## config.mk

```make
export PLATFORM = asap7
export DESIGN_NAME = wb_burst_master
export DESIGN_NICKNAME = d
export VERILOG_FILES = /design/src/rtl/wb_defs.sv /design/src/rtl/wbm_timeout_ctr.sv /design/src/rtl/wb_burst_master.sv
export SDC_FILE = /design/constraint.sdc
export NUM_CORES = 1
export LEC_CHECK = 0
export BUFFER_PORTS_ARGS = -buffer_cell BUFx2_ASAP7_75t_R
export CAP_MARGIN = 20
export CORE_AREA = 1 1 15.8 16
export CORNER = WC
export DETAILED_ROUTE_END_ITERATION = 16
export DIE_AREA = 0 0 16.8 17
export PLACE_DENSITY = 0.76
export SETUP_SLACK_MARGIN = 10.0
export SLEW_MARGIN = 20
export SYNTH_ARGS = -nofsm -noshare
export SYNTH_HDL_FRONTEND = slang
export SYNTH_HIERARCHICAL = 1
export SYNTH_MINIMUM_KEEP_SIZE = 0
export SYNTH_SLANG_ARGS = --single-unit
```

## constraint.sdc

```tcl
# times in ps, capacitances in fF
create_clock -name clk_i -period 485 [get_ports clk_i]
set_clock_uncertainty 20 [all_clocks]
set_input_delay 0 -clock clk_i [delete_from_list [all_inputs] [get_ports clk_i]]
set_output_delay 0 -clock clk_i [all_outputs]
set_load 1 [all_outputs]
```

## src/rtl/wb_defs.sv

```systemverilog
// Shared Wishbone definitions: bus widths, FSM encoding and the registered bus payload.
package wb_defs;

    localparam int unsigned WB_DAT_W      = 32;
    localparam int unsigned WB_ADR_W      = 32;
    localparam int unsigned WB_SEL_W      = 4;
    localparam int unsigned WB_WORD_BYTES = 4;

    typedef enum logic {
        ST_IDLE = 1'b0,
        ST_BUS  = 1'b1
    } wbm_state_e;

    typedef struct packed {
        logic                cyc;
        logic                stb;
        logic                we;
        logic                tga;
        logic [WB_SEL_W-1:0] sel;
        logic [WB_ADR_W-1:0] adr;
        logic [WB_DAT_W-1:0] dat;
    } wb_bus_t;

endpackage

```

## src/rtl/wbm_timeout_ctr.sv

```systemverilog
// Per-beat ack timeout counter. Only built when WBM_TIMEOUT_EN is defined.
`ifdef WBM_TIMEOUT_EN
module wbm_timeout_ctr #(
    parameter int unsigned LIMIT = 255
) (
    input  logic clk_i,
    input  logic rst_i,
    input  logic clr_i,
    input  logic en_i,
    output logic expired_c
);

    localparam int unsigned CNT_W = (LIMIT > 1) ? $clog2(LIMIT) : 1;

    logic [CNT_W-1:0] cnt_q;
    logic [CNT_W-1:0] cnt_d;

    // Expires during the LIMIT-th consecutive enabled cycle without a clear.
    assign expired_c = (cnt_q == CNT_W'(LIMIT - 1));

    // Next count: clear wins, saturate at the expiry value.
    always_comb begin
        cnt_d = cnt_q;
        if (clr_i) begin
            cnt_d = '0;
        end else if (en_i && !expired_c) begin
            cnt_d = cnt_q + CNT_W'(1);
        end
    end

    // Count register.
    always_ff @(posedge clk_i or negedge rst_i) begin
        if (!rst_i) begin
            cnt_q <= '0;
        end else begin
            cnt_q <= cnt_d;
        end
    end

endmodule
`endif

```

## src/rtl/wb_burst_master.sv

```systemverilog
// Wishbone classic burst initiator: one command (1..2**MAX_LEN_W beats) at a time,
// one rsp_valid_o pulse per completed beat. WBM_TIMEOUT_EN adds a per-beat ack timeout.
module wb_burst_master
    import wb_defs::*;
#(
    parameter int unsigned MAX_LEN_W   = 4,
    parameter int unsigned TIMEOUT_CYC = 255
) (
    input  logic                 clk_i,
    input  logic                 rst_i,
    input  logic                 req_i,
    output logic                 req_ready_o,
    input  logic                 req_we_i,
    input  logic [WB_ADR_W-1:0]  req_adr_i,
    input  logic [WB_DAT_W-1:0]  req_dat_i,
    input  logic [WB_SEL_W-1:0]  req_sel_i,
    input  logic                 req_tga_i,
    input  logic [MAX_LEN_W-1:0] req_len_i,
    output logic                 rsp_valid_o,
    output logic [WB_DAT_W-1:0]  rsp_dat_o,
    output logic                 rsp_last_o,
    output logic                 rsp_err_o,
    output logic [WB_ADR_W-1:0]  wb_adr_o,
    output logic [WB_DAT_W-1:0]  wb_dat_o,
    input  logic [WB_DAT_W-1:0]  wb_dat_i,
    output logic                 wb_we_o,
    output logic                 wb_stb_o,
    output logic                 wb_cyc_o,
    output logic                 wb_tga_o,
    output logic [WB_SEL_W-1:0]  wb_sel_o,
    input  logic                 wb_ack_i
);

    localparam logic [WB_ADR_W-1:0] ADR_MASK = ~WB_ADR_W'(WB_WORD_BYTES - 1);
    localparam logic [WB_ADR_W-1:0] ADR_STEP = WB_ADR_W'(WB_WORD_BYTES);

    if (TIMEOUT_CYC == 0) begin : g_bad_timeout
        $error("TIMEOUT_CYC must be nonzero");
    end

    wbm_state_e           state_q, state_d;
    wb_bus_t              bus_q, bus_d;
    logic [MAX_LEN_W-1:0] len_q, len_d;
    logic [MAX_LEN_W-1:0] beat_q, beat_d;
    logic                 ready_q, ready_d;
    logic                 rsp_valid_q, rsp_valid_d;
    logic                 rsp_last_q, rsp_last_d;
    logic                 rsp_err_q, rsp_err_d;
    logic [WB_DAT_W-1:0]  rsp_dat_q, rsp_dat_d;
    logic                 accept_c;
    logic                 tmo_c;

    assign accept_c = (state_q == ST_IDLE) && req_i && ready_q;

`ifdef WBM_TIMEOUT_EN
    logic tmo_clr_c;
    logic tmo_en_c;
    logic tmo_expired_c;

    // Restart the window on every ack and whenever the bus is idle.
    assign tmo_clr_c = (state_q != ST_BUS) || wb_ack_i;
    assign tmo_en_c  = (state_q == ST_BUS);
    assign tmo_c     = (state_q == ST_BUS) && tmo_expired_c;

    wbm_timeout_ctr #(
        .LIMIT (TIMEOUT_CYC)
    ) u_timeout (
        .clk_i     (clk_i),
        .rst_i     (rst_i),
        .clr_i     (tmo_clr_c),
        .en_i      (tmo_en_c),
        .expired_c (tmo_expired_c)
    );
`else
    assign tmo_c = 1'b0;
`endif

    // Next-state and registered-output logic; ack has priority over timeout.
    always_comb begin
        state_d     = state_q;
        bus_d       = bus_q;
        len_d       = len_q;
        beat_d      = beat_q;
        ready_d     = ready_q;
        rsp_valid_d = 1'b0;
        rsp_last_d  = 1'b0;
        rsp_err_d   = 1'b0;
        rsp_dat_d   = rsp_dat_q;

        case (state_q)
            ST_IDLE: begin
                ready_d = 1'b1;
                if (accept_c) begin
                    bus_d.cyc = 1'b1;
                    bus_d.stb = 1'b1;
                    bus_d.we  = req_we_i;
                    bus_d.tga = req_tga_i;
                    bus_d.sel = req_sel_i;
                    bus_d.adr = req_adr_i & ADR_MASK;
                    bus_d.dat = req_dat_i;
                    len_d     = req_len_i;
                    beat_d    = '0;
                    ready_d   = 1'b0;
                    state_d   = ST_BUS;
                end
            end
            ST_BUS: begin
                ready_d = 1'b0;
                if (wb_ack_i) begin
                    rsp_valid_d = 1'b1;
                    if (!bus_q.we) begin
                        rsp_dat_d = wb_dat_i;
                    end
                    if (beat_q == len_q) begin
                        rsp_last_d = 1'b1;
                        bus_d.cyc  = 1'b0;
                        bus_d.stb  = 1'b0;
                        ready_d    = 1'b1;
                        state_d    = ST_IDLE;
                    end else begin
                        beat_d    = beat_q + MAX_LEN_W'(1);
                        bus_d.adr = bus_q.adr + ADR_STEP;
                        bus_d.dat = req_dat_i;
                    end
                end else if (tmo_c) begin
                    rsp_valid_d = 1'b1;
                    rsp_last_d  = 1'b1;
                    rsp_err_d   = 1'b1;
                    bus_d.cyc   = 1'b0;
                    bus_d.stb   = 1'b0;
                    ready_d     = 1'b1;
                    state_d     = ST_IDLE;
                end
            end
            default: begin
                state_d = ST_IDLE;
            end
        endcase
    end

    // State and output registers; reset releases the bus immediately.
    always_ff @(posedge clk_i or negedge rst_i) begin
        if (!rst_i) begin
            state_q     <= ST_IDLE;
            bus_q       <= '0;
            len_q       <= '0;
            beat_q      <= '0;
            ready_q     <= 1'b0;
            rsp_valid_q <= 1'b0;
            rsp_last_q  <= 1'b0;
            rsp_err_q   <= 1'b0;
            rsp_dat_q   <= '0;
        end else begin
            state_q     <= state_d;
            bus_q       <= bus_d;
            len_q       <= len_d;
            beat_q      <= beat_d;
            ready_q     <= ready_d;
            rsp_valid_q <= rsp_valid_d;
            rsp_last_q  <= rsp_last_d;
            rsp_err_q   <= rsp_err_d;
            rsp_dat_q   <= rsp_dat_d;
        end
    end

    assign req_ready_o = ready_q;
    assign rsp_valid_o = rsp_valid_q;
    assign rsp_last_o  = rsp_last_q;
    assign rsp_err_o   = rsp_err_q;
    assign rsp_dat_o   = rsp_dat_q;
    assign wb_cyc_o    = bus_q.cyc;
    assign wb_stb_o    = bus_q.stb;
    assign wb_we_o     = bus_q.we;
    assign wb_tga_o    = bus_q.tga;
    assign wb_sel_o    = bus_q.sel;
    assign wb_adr_o    = bus_q.adr;
    assign wb_dat_o    = bus_q.dat;

endmodule

```

Word level (Yosys, flattened, before mapping). Cells that the tools add are included. Widths: inputs -> output; s select.

Bits in registers: 116. Input bits: 110. Output and inout port bits: 108.

$add $sub $neg: 2. Equal/unequal tests: 5. Muxes and demuxes: 22. Bitwise operators: 2. Reductions and logical operators: 6.

Operator list (count): $mux 64 (2); $pmux 64 s2 (1); $mux 72 (1); $add 32x3->32 const B (1); $mux 4 (3); $mux 1 (9); $reduce_and 3->1 (3); $pmux 4 s2 (1); $ne 2x2->1 const B (3); $add 4x1->4 const B (1); $eq 4x4->1 (1); $mux 2 (2); $pmux 1 s2 (2); $pmux 2 s2 (1); $logic_and 1x1->1 (2); $ne 2x1->1 const B (1); $not 1->1 (2); $reduce_and 2->1 (1).

Depth between registers and ports, before layout. Gate-level depths: netlist of run 1.

Depth after elaboration: 5. Gate-level depth with buffers: 9. Gate-level depth less buffers: 6.

Least setup slack after synthesis of run 1. No wires, ideal clock.

Path kind: reg-to-reg. Start: register beat_q[0]. End: register bus_q, in the netlist wb_dat_o[0]. Arrival time: 446.9 ps. Required time: 426.5 ps. Setup slack: -20.3 ps. Cell stages (with the launch flop): 8. Path buffers: 3. Cells stage by stage: DFFASRHQNx1 > XOR2x2 > OR4x1 > BUFx4f > AO21x1 > BUFx2 > BUFx2 > OAI21x1.

Cells in the longest elaborated chain, start to end: 3.

Ends and longest elaborated chain: from (decl) (line wb_burst_master.sv:44) `logic [MAX_LEN_W-1:0] beat_q, beat_d;`; from (signal assigned) (line wb_burst_master.sv:157) `beat_q <= beat_d;`; $eq 4x4->1 (line wb_burst_master.sv:114) `if (beat_q == len_q) begin`; $ne 2x2->1 (no source line); $reduce_and 3->1 (no source line); to (signal assigned) (line wb_burst_master.sv:155) `bus_q <= bus_d;`; to (decl) (line wb_burst_master.sv:42) `wb_bus_t bus_q, bus_d;`.

No other way between the ends. A chain may end at the register's enable or synchronous reset.

Worst setup path after layout of run 1.
Start: register bus_q, in the netlist wb_adr_o[6]. End: register bus_q, in the netlist wb_adr_o[29].

Cells in the longest elaborated chain, start to end: 4.

Ends and longest elaborated chain: $add 32x3->32 (line wb_burst_master.sv:122) `bus_d.adr = bus_q.adr + ADR_STEP;`; $mux 64 (line wb_burst_master.sv:114); $mux 64 (line wb_burst_master.sv:109) `if (wb_ack_i) begin`; $pmux 64 s2 (line wb_burst_master.sv:90) `case (state_q)`.

No other way between the ends. The select of a mux whose other input is x is not followed.

==> results of run 1 <==
-- registers in the layout, indices dropped and copies added, names as in the netlist --
signal and cells:
beat_q 4, wb_dat_o 32, wb_sel_o 4, len_q 4
wb_stb_o 1, req_ready_o 1, rsp_last_o 1, wb_tga_o 1
wb_we_o 1, state_q 1, wb_adr_o 30, rsp_valid_o 1
rsp_dat_o 32
-- per-stage QoR --
step	cells	total power, W	setup WS [ps]	util, %
6_report	1565	0.001376	-0.7810	68.31
5_1_grt	1565	0.001421	-8.170	68.31
4_1_cts	1325	0.001293	3.167	60.21
3_5_place_dp	1066	0.0009866	1.225	50.12
3_3_place_gp	1066	0.0009808	3.808	50.12
2_1_floorplan	739	0.0008108	-15.75	-
-- placed cells by master, fill, tap and decap left out, types with 4 or more instances in the layout --
cell type,netlist,layout
AND2x2,50,50
AND3x1,5,4
AO21x1,70,69
AO221x1,4,4
AO222x2,7,7
AO22x1,5,5
AO31x2,4,4
AO32x1,6,6
BUFx10,0,18
BUFx2,31,700
BUFx3,1,12
BUFx6f,4,7
DFFASRHQNx1,113,113
INVx1,147,146
INVx5,0,6
NAND2x1,4,4
NOR2x1,12,12
OA21x2,8,8
OAI21x1,46,46
OR2x2,10,10
OR3x1,49,49
OR4x1,10,10
OR4x2,4,4
OR5x1,5,5
TIEHIx1,1,113
XOR2x2,4,4
-- area by class of cell --
| class | count | area (um2) |
|---|---|---|
| Tap cell | 110 | 3.208 |
| Inverter | 149 | 6.590 |
| Clock inverter | 13 | 1.443 |
| Fill cell | 897 | 69.37 |
| Tie cell | 116 | 5.074 |
| Sequential cell | 113 | 42.84 |
| Timing Repair Buffer | 723 | 53.63 |
| Clock buffer | 19 | 3.776 |
| Multi-Input combinational cell | 322 | 32.99 |
-- worst min-delay path: stages --
cell and delay [ps]:
BUFx2 23, BUFx2 26, BUFx2 27, NAND2x1 15
BUFx2 28, OA211x2 34, NOR2x1 13
-- what timing repair did --
action | CTS | global route
setup buffers | 4 | 7
endpoints found under the hold margin | 211 | 103
hold buffers | 223 | 233
endpoints found under the setup margin | 8 | 29
pin swaps | 4 | 11
-- report_power, final --
group          internal [W]  switching, W
Combinational      0.000379      0.000338
Sequential         0.000354     0.0000582
Clock              0.000139      0.000105
-- cells in the mapped netlist, drive strengths merged --
master / number / area [um2]
AND2: 51 / 4.520
AO32: 6 / 0.6998
AO31: 4 / 0.9331
OR4: 14 / 1.487
BUF: 39 / 3.281
AO21: 70 / 6.124
OR2: 10 / 0.8748
NAND2: 4 / 0.3499
OR5: 5 / 0.5832
AO221: 5 / 0.7436
AND3: 5 / 0.4374
AND4: 3 / 0.3062
NOR3: 3 / 0.4811
TIEHI: 1 / 0.04374
OA211: 3 / 0.3499
AO222: 7 / 1.225
DFFASRHQN: 113 / 42.84
NOR2: 12 / 1.050
XNOR2: 3 / 0.4811
XOR2: 4 / 0.6415
INV: 149 / 6.576
TIELO: 1 / 0.04374
OR3: 51 / 4.491
AO22: 5 / 0.6561
AND5: 1 / 0.1166
OA21: 8 / 0.8165
AOI21: 2 / 0.2333
OAI21: 46 / 5.365
-- kinds of logic (layout without fill, tap and decap cells) --
logic type,count (synthesis),count (layout),synth area share (%)
other,2,116,0.1020
buffers and inverters,188,904,11.49
XOR/XNOR,7,7,1.309
AND/OR/NAND/NOR,159,159,17.14
AO/OA/AOI/OAI,156,156,20.00
flip-flops,113,113,49.96
-- layer usage --
layer  vias to the layer above  GRT usage [%]  wire length (um)
M7                           -              0                 0
M6                           0              0                 0
M5                           0          3.532               138
M4                         161          3.162               321
M3                         778          21.91              1590
M2                        4930          20.76               853
M1                        3536              -                 -
-- path summary, 6_finish.rpt --
check                              start            to  slack [ps]  cells past startpoint
setup / recovery             wb_adr_o[6]  wb_adr_o[29]        -0.8                      6
hold / removal             req_adr_i[13]  wb_adr_o[13]           3                      7
setup reg to reg             wb_adr_o[6]  wb_adr_o[29]        -0.8                      6
hold reg to reg             wb_dat_o[10]  wb_dat_o[10]          61                      1
max in group asynchronous          rst_i  rsp_dat_o[4]         339                      7
min in group asynchronous          rst_i  wb_dat_o[12]          20                      7
==> reports/qor.txt, run 1 <==
Final wirelength: 2903 um
Post-synthesis cell area: 85.75 um2
Failing checks: negative setup slack
DRT iter0 DRCs: 169
Vias in the first global route: 7692
Synth warn: 32
Worst setup margin: -0.7810 ps
Cells after Synth: 625
DRT Pass-1 Iters: 4
Final instance area: 149.5 um2
Clk Tree Root Cell: BUFx4
Max Slew Vio Count: 0
Vias per std cell: 6.010
CTS tree: done
Min Hold Slack: 2.809 ps
Core area: 218.9 um2
Share of layout cells above drive strength 1: 58.90%
Largest net degree at the start of global routing: 67
Worst-path clk slew: 22 ps
Final antenna-violating net count: 0
Die ar.: 285.6 um2
Worst EP required: 575 ps
CTS Sinks: 113
Slowest CP cell: DFFASRHQNx1
Dpl cell area: 109.7 um2
Setup tns final: -0.7810 ps
RSZ-0062 raised after global routing: true
Worst hold path class: in -> reg
Critical path arrival: 576 ps
Max Freq: 2059 MHz
Worst slew margin: 40.85%
Syn avg cell area: 0.1372 um2
Period minus WS final: 485.8 ps
Tcrit/Tclk final: 100.2%
HPWL Detailed: 1571 um
Crit path max-delay family: simple AND/OR/NAND/NOR gates
Max_cap viols: 0
Leak: 1661 nW
Sequential cell area fraction in the yosys report: 49.96%
Register bit total from synthesis: 113
Routability Congestion: 0.5516
IO buf count: 212
First-pass GRT wire length: 3702 um
Nets: 1552
Status: complete, but fails checks
Area Overhead vs Synth: 74.41%
Setup violators final: 1
Initial Util: 39.17%
Grt ovf: 0
Worst-path cell chain: OR5x1 -> BUFx3 -> OR4x2 -> OR3x1 -> AO21x1 -> AO222x2
Die Y: 17 um
Row count: 55
Distinct cell type count after synthesis: 37
Largest vdd supply drop: 4006 uV
Critical Path Start Type: flop
Worst Setup Path Type: reg -> reg
Slew at the pin closest to its max-slew limit: 189.3 ps
Clock latency on the worst-skew pair: 123 ps
Residual DRC: 0
CP Buf/Inv Count: 1
Worst setup EP type: flop
Pwr Density: 9199 nW/um2
# diodes: 0
CP max FO: 3
Die W: 16.80 um
Total number of vias: 9405
H-tree depth: 4
Final Hold Fails: 0
Total track usage: 10.13%
Routed WL per cell: 1.855 um
Slowest stage delay, CP: 95 ps
CTS buffer count: 17
Clock buffer depth: 2
Ports placed on the boundary: 218
No activity file was read; power rests on OpenSTA's default activity.
==> inputs of run 2 (changes only) <==
CORE_AREA = 1 1 14.2 17.7   (was 1 1 15.8 16)
DIE_AREA = 0 0 15.2 18.7   (was 0 0 16.8 17)
clock period = 390 ps   (was 485 ps; I/O delays follow)
==> run 2 against run 1 <==
Net effect: the flow still finishes with violations (negative setup slack); die area shrank 0.48%; maximum frequency down 1.9%; sequential power grew 25%; non-clock buffer count up 37; critical endpoint is now wb_adr_o[26].
==> reports/qor.txt, run 2 (same netlist as run 1, synthesis figures left out) <==
Critical path arrival: 585 ps (was 576 ps)
Pwr Density: 11630 nW/um2 (was 9199 nW/um2)
Power share of the clock group: 17.6% (was 17.7%)
# diodes: 0 (unchanged)
Die ar.: 284.2 um2 (was 285.6 um2)
Leak: 1821 nW (was 1661 nW)
Status: complete, but fails checks (unchanged)
M2 WL: 901 um (was 853 um)
Comb pwr share: 54.4% (was 52.3%)
Die W: 15.20 um (was 16.80 um)
CTS buffer count: 17 (unchanged)
Layout Cells excl Fill: 1615 (was 1565)
Max Slew Vio Count: 0 (unchanged)
Switching pwr: 0.0006475 W (was 0.0005016 W)
Routed wl M3: 1773 um (was 1590 um)
First-pass GRT wire length: 4051 um (was 3702 um)
Worst Setup SP: wb_adr_o[6] (unchanged)
Routability Congestion: 0.5630 (was 0.5516)
Critical path endpoint: wb_adr_o[26] (was wb_adr_o[29])
Tot Pwr: 0.001841 W (was 0.001376 W)
Max Freq: 2020 MHz (was 2059 MHz)
Area occupied by multi-input gates: 34.50 um2 (was 32.99 um2)
R2r startpoint: wb_adr_o[6] (unchanged)
R2r endpoint: wb_adr_o[26] (was wb_adr_o[29])
Worst-path clk slew: 21 ps (was 22 ps)
Worst slew margin: 41.87% (was 40.85%)
CTS tree: done (unchanged)
Most frequent cells in the layout: 703 x BUFx2, 146 x INVx1, 113 x DFFASRHQNx1, 113 x TIEHIx1, 69 x AO21x1 (was 700 x BUFx2, 146 x INVx1, 113 x DFFASRHQNx1, 113 x TIEHIx1, 69 x AO21x1)
Sw frac: 35.16% (was 36.46%)
Area Overhead vs Synth: 84.59% (was 74.41%)
RSZ-0062 raised after global routing: true (unchanged)
Slew at the pin closest to its max-slew limit: 186.0 ps (was 189.3 ps)
Worst EP required: 480 ps (was 575 ps)
Reg2reg setup slack: -105 ps (was -0.8 ps)
Worst setup margin: -105.1 ps (was -0.7810 ps)
Period minus WS final: 495.1 ps (was 485.8 ps)
Grt ovf: 0 (unchanged)
Register area: 42.84 um2 (unchanged)
Setup violators final: 71 (was 1)
Seq pwr share: 27.9% (was 30.0%)
Clock buffer depth: 2 (unchanged)
CTS Sinks: 113 (unchanged)
Setup tns final: -4740 ps (was -0.7810 ps)
Vias in the first global route: 8359 (was 7692)
HPWL Detailed: 1627 um (was 1571 um)
H-tree depth: 4 (unchanged)
Final Core Density: 73.24% (was 68.31%)
CP max FO: 8 (was 3)
Placed insts: 1114 (was 1066)
Ports placed on the boundary: 218 (unchanged)
IO buf count: 212 (unchanged)
Commonest non-fill, non-tap cell in the layout: BUFx2 (unchanged)
Clk Tree Root Cell: BUFx4 (unchanged)
Die Y: 18.70 um (was 17 um)
Critical Path Start Type: flop (unchanged)
Largest vdd supply drop: 4566 uV (was 4006 uV)
Failing checks: negative setup slack (unchanged)
Final wirelength: 3214 um (was 2903 um)
Share of layout cells above drive strength 1: 60.28% (was 58.90%)
Internal power: 0.001192 W (was 0.0008724 W)
DRT iter0 DRCs: 188 (was 169)
Worst hold path class: in -> reg (unchanged)
Worst setup EP type: flop (unchanged)
Cells on worst reg2reg path: 6 (unchanged)
Fill count: 824 (was 897)
Clock latency on the worst-skew pair: 123 ps (about the same)
Routed WL per cell: 1.990 um (was 1.855 um)
Final antenna-violating net count: 0 (unchanged)
M4 wire len: 353 um (was 321 um)
Core area: 216.1 um2 (was 218.9 um2)
Final Hold Fails: 0 (unchanged)
Largest net degree at the start of global routing: 49 (was 67)
Tcrit/Tclk final: 127.0% (was 100.2%)
Vias per std cell: 6.125 (was 6.010)
Max_cap viols: 0 (unchanged)
Worst Setup Path Type: reg -> reg (unchanged)
DRT Pass-1 Iters: 4 (unchanged)
Total number of vias: 9892 (was 9405)
Total track usage: 11.24% (was 10.13%)
Residual DRC: 0 (unchanged)
Row count: 61 (was 55)
Initial Util: 39.67% (was 39.17%)
Nets: 1590 (was 1552)
run 2: worst min path at each step:
stage | from | endpoint | cells after the start
6_report | req_adr_i[20] | wb_adr_o[20] | 6
5_1_grt | req_adr_i[20] | wb_adr_o[20] | 6
3_5_place_dp | rst_i | wb_dat_o[6] | 1
2_1_floorplan | rst_i | beat_q[0] | 0
3_3_place_gp | rst_i | wb_dat_o[6] | 1
4_1_cts | req_adr_i[15] | wb_adr_o[15] | 3
run 2: power groups by stage:
stage	logic, W	clock network [W]	registers (W)
global placement	0.000749	0	0.000511
CTS	0.000899	0.000326	0.000509
global route	0.00104	0.000334	0.000520
finish	0.00100	0.000325	0.000514
detailed placement	0.000754	0	0.000514
floorplan	0.000527	0	0.000516
run 2: critical path, stage by stage (launching register included):
cell and delay [ps]:
DFFASRHQNx1 93, OR5x1 92, OR3x2 78, BUFx3 39
OR3x1 57, AND2x2 39, AO222x2 62
run 2: layer usage:
layer | vias up | part of all wire (%) | track usage (%)
M2 | 5208 | 28 | 21.85
M3 | 885 | 55 | 25.33
M1 | 3614 | - | -
M7 | - | 0 | 0
M4 | 185 | 11 | 3.653
M6 | 0 | 0 | 0
M5 | 0 | 5.8 | 3.851
run 2: timing repair:
item / CTS / global route
cloned: 13 / 2
hold buffers: 237 / 196
endpoints found under the setup margin: 106 / 108
setup buffers: 15 / 9
hold endpoints to repair: 225 / 112
resized for setup: 83 / 27
pin swaps: 69 / 46
run 2: cell type report:
cell class / count / area share [%]
Clock buffer: 26 / 3.169
Clock inverter: 6 / 0.2763
Inverter: 149 / 4.164
Multi-Input combinational cell: 323 / 21.79
Sequential cell: 113 / 27.06
Tap cell: 122 / 2.248
Tie cell: 116 / 3.206
Timing Repair Buffer: 760 / 38.08
run 2: per-stage QoR:
step | hold slack [ps] | setup slack, ps | area (um2)
6_report | 5.499 | -105.1 | 158.3
4_1_cts | -79.54 | -93.87 | 142.0
5_1_grt | 1.716 | -102.8 | 158.3
2_1_floorplan | -48.25 | -110.6 | 92.34
3_5_place_dp | -4.914 | -93.51 | 113.6
3_3_place_gp | -4.245 | -90.81 | 113.6
==> inputs of run 3 (changes only) <==
--- a/config.mk
+++ b/config.mk
@@ -12,6 +12,6 @@
 export DETAILED_ROUTE_END_ITERATION = 16
 export DIE_AREA = 0 0 15.2 18.7
-export PLACE_DENSITY = 0.76
-export SETUP_SLACK_MARGIN = 10.0
+export PLACE_DENSITY = 0.74
+export SETUP_SLACK_MARGIN = 50.0
 export SLEW_MARGIN = 20
 export SYNTH_ARGS = -nofsm -noshare
==> constraint.sdc (replaced) <==
# times in ps, capacitances in fF
create_clock -name clk_i -period 457 [get_ports clk_i]
set_clock_uncertainty 20 [all_clocks]
set_input_delay 22.85 -clock clk_i [delete_from_list [all_inputs] [get_ports clk_i]]
set_output_delay 22.85 -clock clk_i [all_outputs]
set_load 1 [all_outputs]
==> run 3 against run 2 <==
Net effect: the run still ends with negative setup slack unresolved; design area shrank 6.4%; hold slack worse by 4.3 ps; critical path depth down 1; total power fell by 19%; maximum frequency rose by 3.1%; worst setup slack improved by 82 ps; register-to-register slack improved by 82 ps; non-clock buffer count fell by 103; global-route usage decreased by 0.28 points; utilization is 4.7 points lower; sequential cell count did not move; largest cell class unchanged; largest power group unchanged; highest routed layer unchanged.
==> reports/qor.txt, run 3 (same netlist as run 1, synthesis figures left out) <==
Status: complete, but fails checks (unchanged)
Failing checks: negative setup slack (unchanged)
HPWL Detailed: 1629 um (was 1627 um)
Sw frac: 35.24% (was 35.16%)
R2r endpoint: wb_adr_o[28] (was wb_adr_o[26])
DRT Pass-1 Iters: 3 (was 4)
Grt ovf: 0 (unchanged)
Power share of the clock group: 17.9% (was 17.6%)
H-tree depth: 4 (unchanged)
CP max FO: 9 (was 8)
Max_cap viols: 0 (unchanged)
CTS Sinks: 113 (unchanged)
Largest vdd supply drop: 4624 uV (was 4566 uV)
Seq pwr share: 29.4% (was 27.9%)
Worst hold path class: in -> reg (unchanged)
First-pass GRT wire length: 3946 um (was 4051 um)
Critical path arrival: 570 ps (was 585 ps)
Reg2reg setup slack: -23 ps (was -105 ps)
CTS tree: done (unchanged)
Switching pwr: 0.0005225 W (was 0.0006475 W)
Pre-CTS WS: -27.97 ps (was -93.51 ps)
Final instance area: 148.2 um2 (was 158.3 um2)
Final Core Density: 68.56% (was 73.24%)
Row count: 61 (unchanged)
IO buf count: 212 (unchanged)
Worst-path clk slew: 21 ps (about the same)
Ports placed on the boundary: 218 (unchanged)
Routed WL per cell: 1.891 um (was 1.990 um)
Die W: 15.20 um (unchanged)
Clock buffer depth: 2 (unchanged)
Leak: 1632 nW (was 1821 nW)
Layout Cells excl Fill: 1513 (was 1615)
Critical Path Start Type: flop (unchanged)
R2r startpoint: wb_adr_o[2] (was wb_adr_o[6])
Nets: 1488 (was 1590)
Max Freq: 2083 MHz (was 2020 MHz)
Routability Congestion: 0.5647 (was 0.5630)
Worst setup EP type: flop (unchanged)
Comb pwr share: 52.7% (was 54.4%)
Vias per std cell: 6.023 (was 6.125)
Hold Path Depth: 7 (was 6)
Placed insts: 1096 (was 1114)
Core area: 216.1 um2 (unchanged)
Max Slew Vio Count: 0 (unchanged)
Dpl cell area: 111.9 um2 (was 113.6 um2)
Internal power: 0.0009587 W (was 0.001192 W)
Total number of vias: 9113 (was 9892)
Tot Pwr: 0.001483 W (was 0.001841 W)
Hold EP: wb_dat_o[27] (was wb_adr_o[20])
Slew at the pin closest to its max-slew limit: 187.6 ps (was 186.0 ps)
Worst Setup Path Type: reg -> reg (unchanged)
Die Y: 18.70 um (unchanged)
Total track usage: 10.95% (was 11.24%)
Worst slew margin: 41.39% (was 41.87%)
Die ar.: 284.2 um2 (unchanged)
RSZ-0062 raised after global routing: true (unchanged)
Worst setup margin: -23.07 ps (was -105.1 ps)
Tcrit/Tclk final: 105.0% (was 127.0%)
Largest net degree at the start of global routing: 39 (was 49)
Clk Tree Root Cell: BUFx4 (unchanged)
Min-delay src: req_dat_i[27] (was req_adr_i[20])
Period minus WS final: 480.1 ps (was 495.1 ps)
Area Overhead vs Synth: 72.81% (was 84.59%)
Final Hold Fails: 0 (unchanged)
Final wirelength: 2861 um (was 3214 um)
Clock latency on the worst-skew pair: 124 ps (was 123 ps)
Share of layout cells above drive strength 1: 57.37% (was 60.28%)
Residual DRC: 0 (unchanged)
Final antenna-violating net count: 0 (unchanged)
CTS buffer count: 17 (unchanged)
Pwr Density: 10010 nW/um2 (was 11630 nW/um2)
Cells on worst reg2reg path: 5 (was 6)
Most frequent cells in the layout: 618 x BUFx2, 145 x INVx1, 113 x DFFASRHQNx1, 113 x TIEHIx1, 69 x AO21x1 (was 703 x BUFx2, 146 x INVx1, 113 x DFFASRHQNx1, 113 x TIEHIx1, 69 x AO21x1)
Initial Util: 39.67% (unchanged)
Worst EP required: 547 ps (was 480 ps)
DRT iter0 DRCs: 164 (was 188)
Vias in the first global route: 8207 (was 8359)
# diodes: 0 (unchanged)
Setup violators final: 47 (was 71)
Commonest non-fill, non-tap cell in the layout: BUFx2 (unchanged)
[run 3: cell types whose count changed in the layout (fill, tap and decap cells not counted), sizes merged]
cell,delta
BUF,-104
AND2,+2
AO21,-1
INV,+1
[run 3: area by class of cell]
type	instances	area, um2
Clock buffer	25	4.680
Clock inverter	7	0.5249
Fill cell	897	67.94
Inverter	149	6.605
Multi-Input combinational cell	324	33.72
Sequential cell	113	42.84
Tap cell	122	3.558
Tie cell	116	5.074
Timing Repair Buffer	657	51.18
[run 3: worst max-delay path, stage by stage, from the launching register on]
cell and delay, ps:
DFFASRHQNx1 93, OR5x1 87, OR3x2 79, OR5x1 88, AND2x2 38, AO222x2 61
[run 3: repair_timing]
item                       in CTS  in global routing
hold endpoints to repair      178                 96
gates cloned                    7                  0
pin swaps                      47                  9
setup endpoints to repair     104                 75
setup buffers                  14                  6
hold buffers                  231                127
[run 3: worst max path at each step]
stage               slack (ps)      endpoint   startpoint  cells past startpoint
CTS                        -24  wb_adr_o[28]  wb_adr_o[2]                      5
floorplan                  -44  wb_adr_o[25]  wb_adr_o[4]                      7
global placement           -26  wb_adr_o[29]  wb_adr_o[6]                      6
global route               -29   wb_dat_o[8]      state_q                     10
finish                     -23  wb_adr_o[28]  wb_adr_o[2]                      5
detailed placement         -28  wb_adr_o[29]  wb_adr_o[6]                      6
[run 3: power groups by stage]
stage / clock, W / sequential [W] / combinational, W
after detailed placement: 0 / 0.000438 / 0.000630
final: 0.000266 / 0.000436 / 0.000781
after floorplan: 0 / 0.000441 / 0.000446
after global placement: 0 / 0.000436 / 0.000625
after global routing: 0.000276 / 0.000441 / 0.000812
after CTS: 0.000268 / 0.000433 / 0.000725
[run 3: per-layer routing]
metal / wire [um] / track usage [%]
M2: 844 / 21.75
M4: 320 / 3.443
M3: 1540 / 24.20
M5: 157 / 4.010
M7: 0 / 0
M6: 0 / 0
[run 3: metrics by stage]
step	TNS [ps]	hold slack, ps
after floorplan	-290.5	-25.40
after global placement	-148.9	39.09
after detailed placement	-160.0	39.40
after CTS	-233.0	-64.80
after global routing	-1127	-0.8301
final	-559.3	1.221
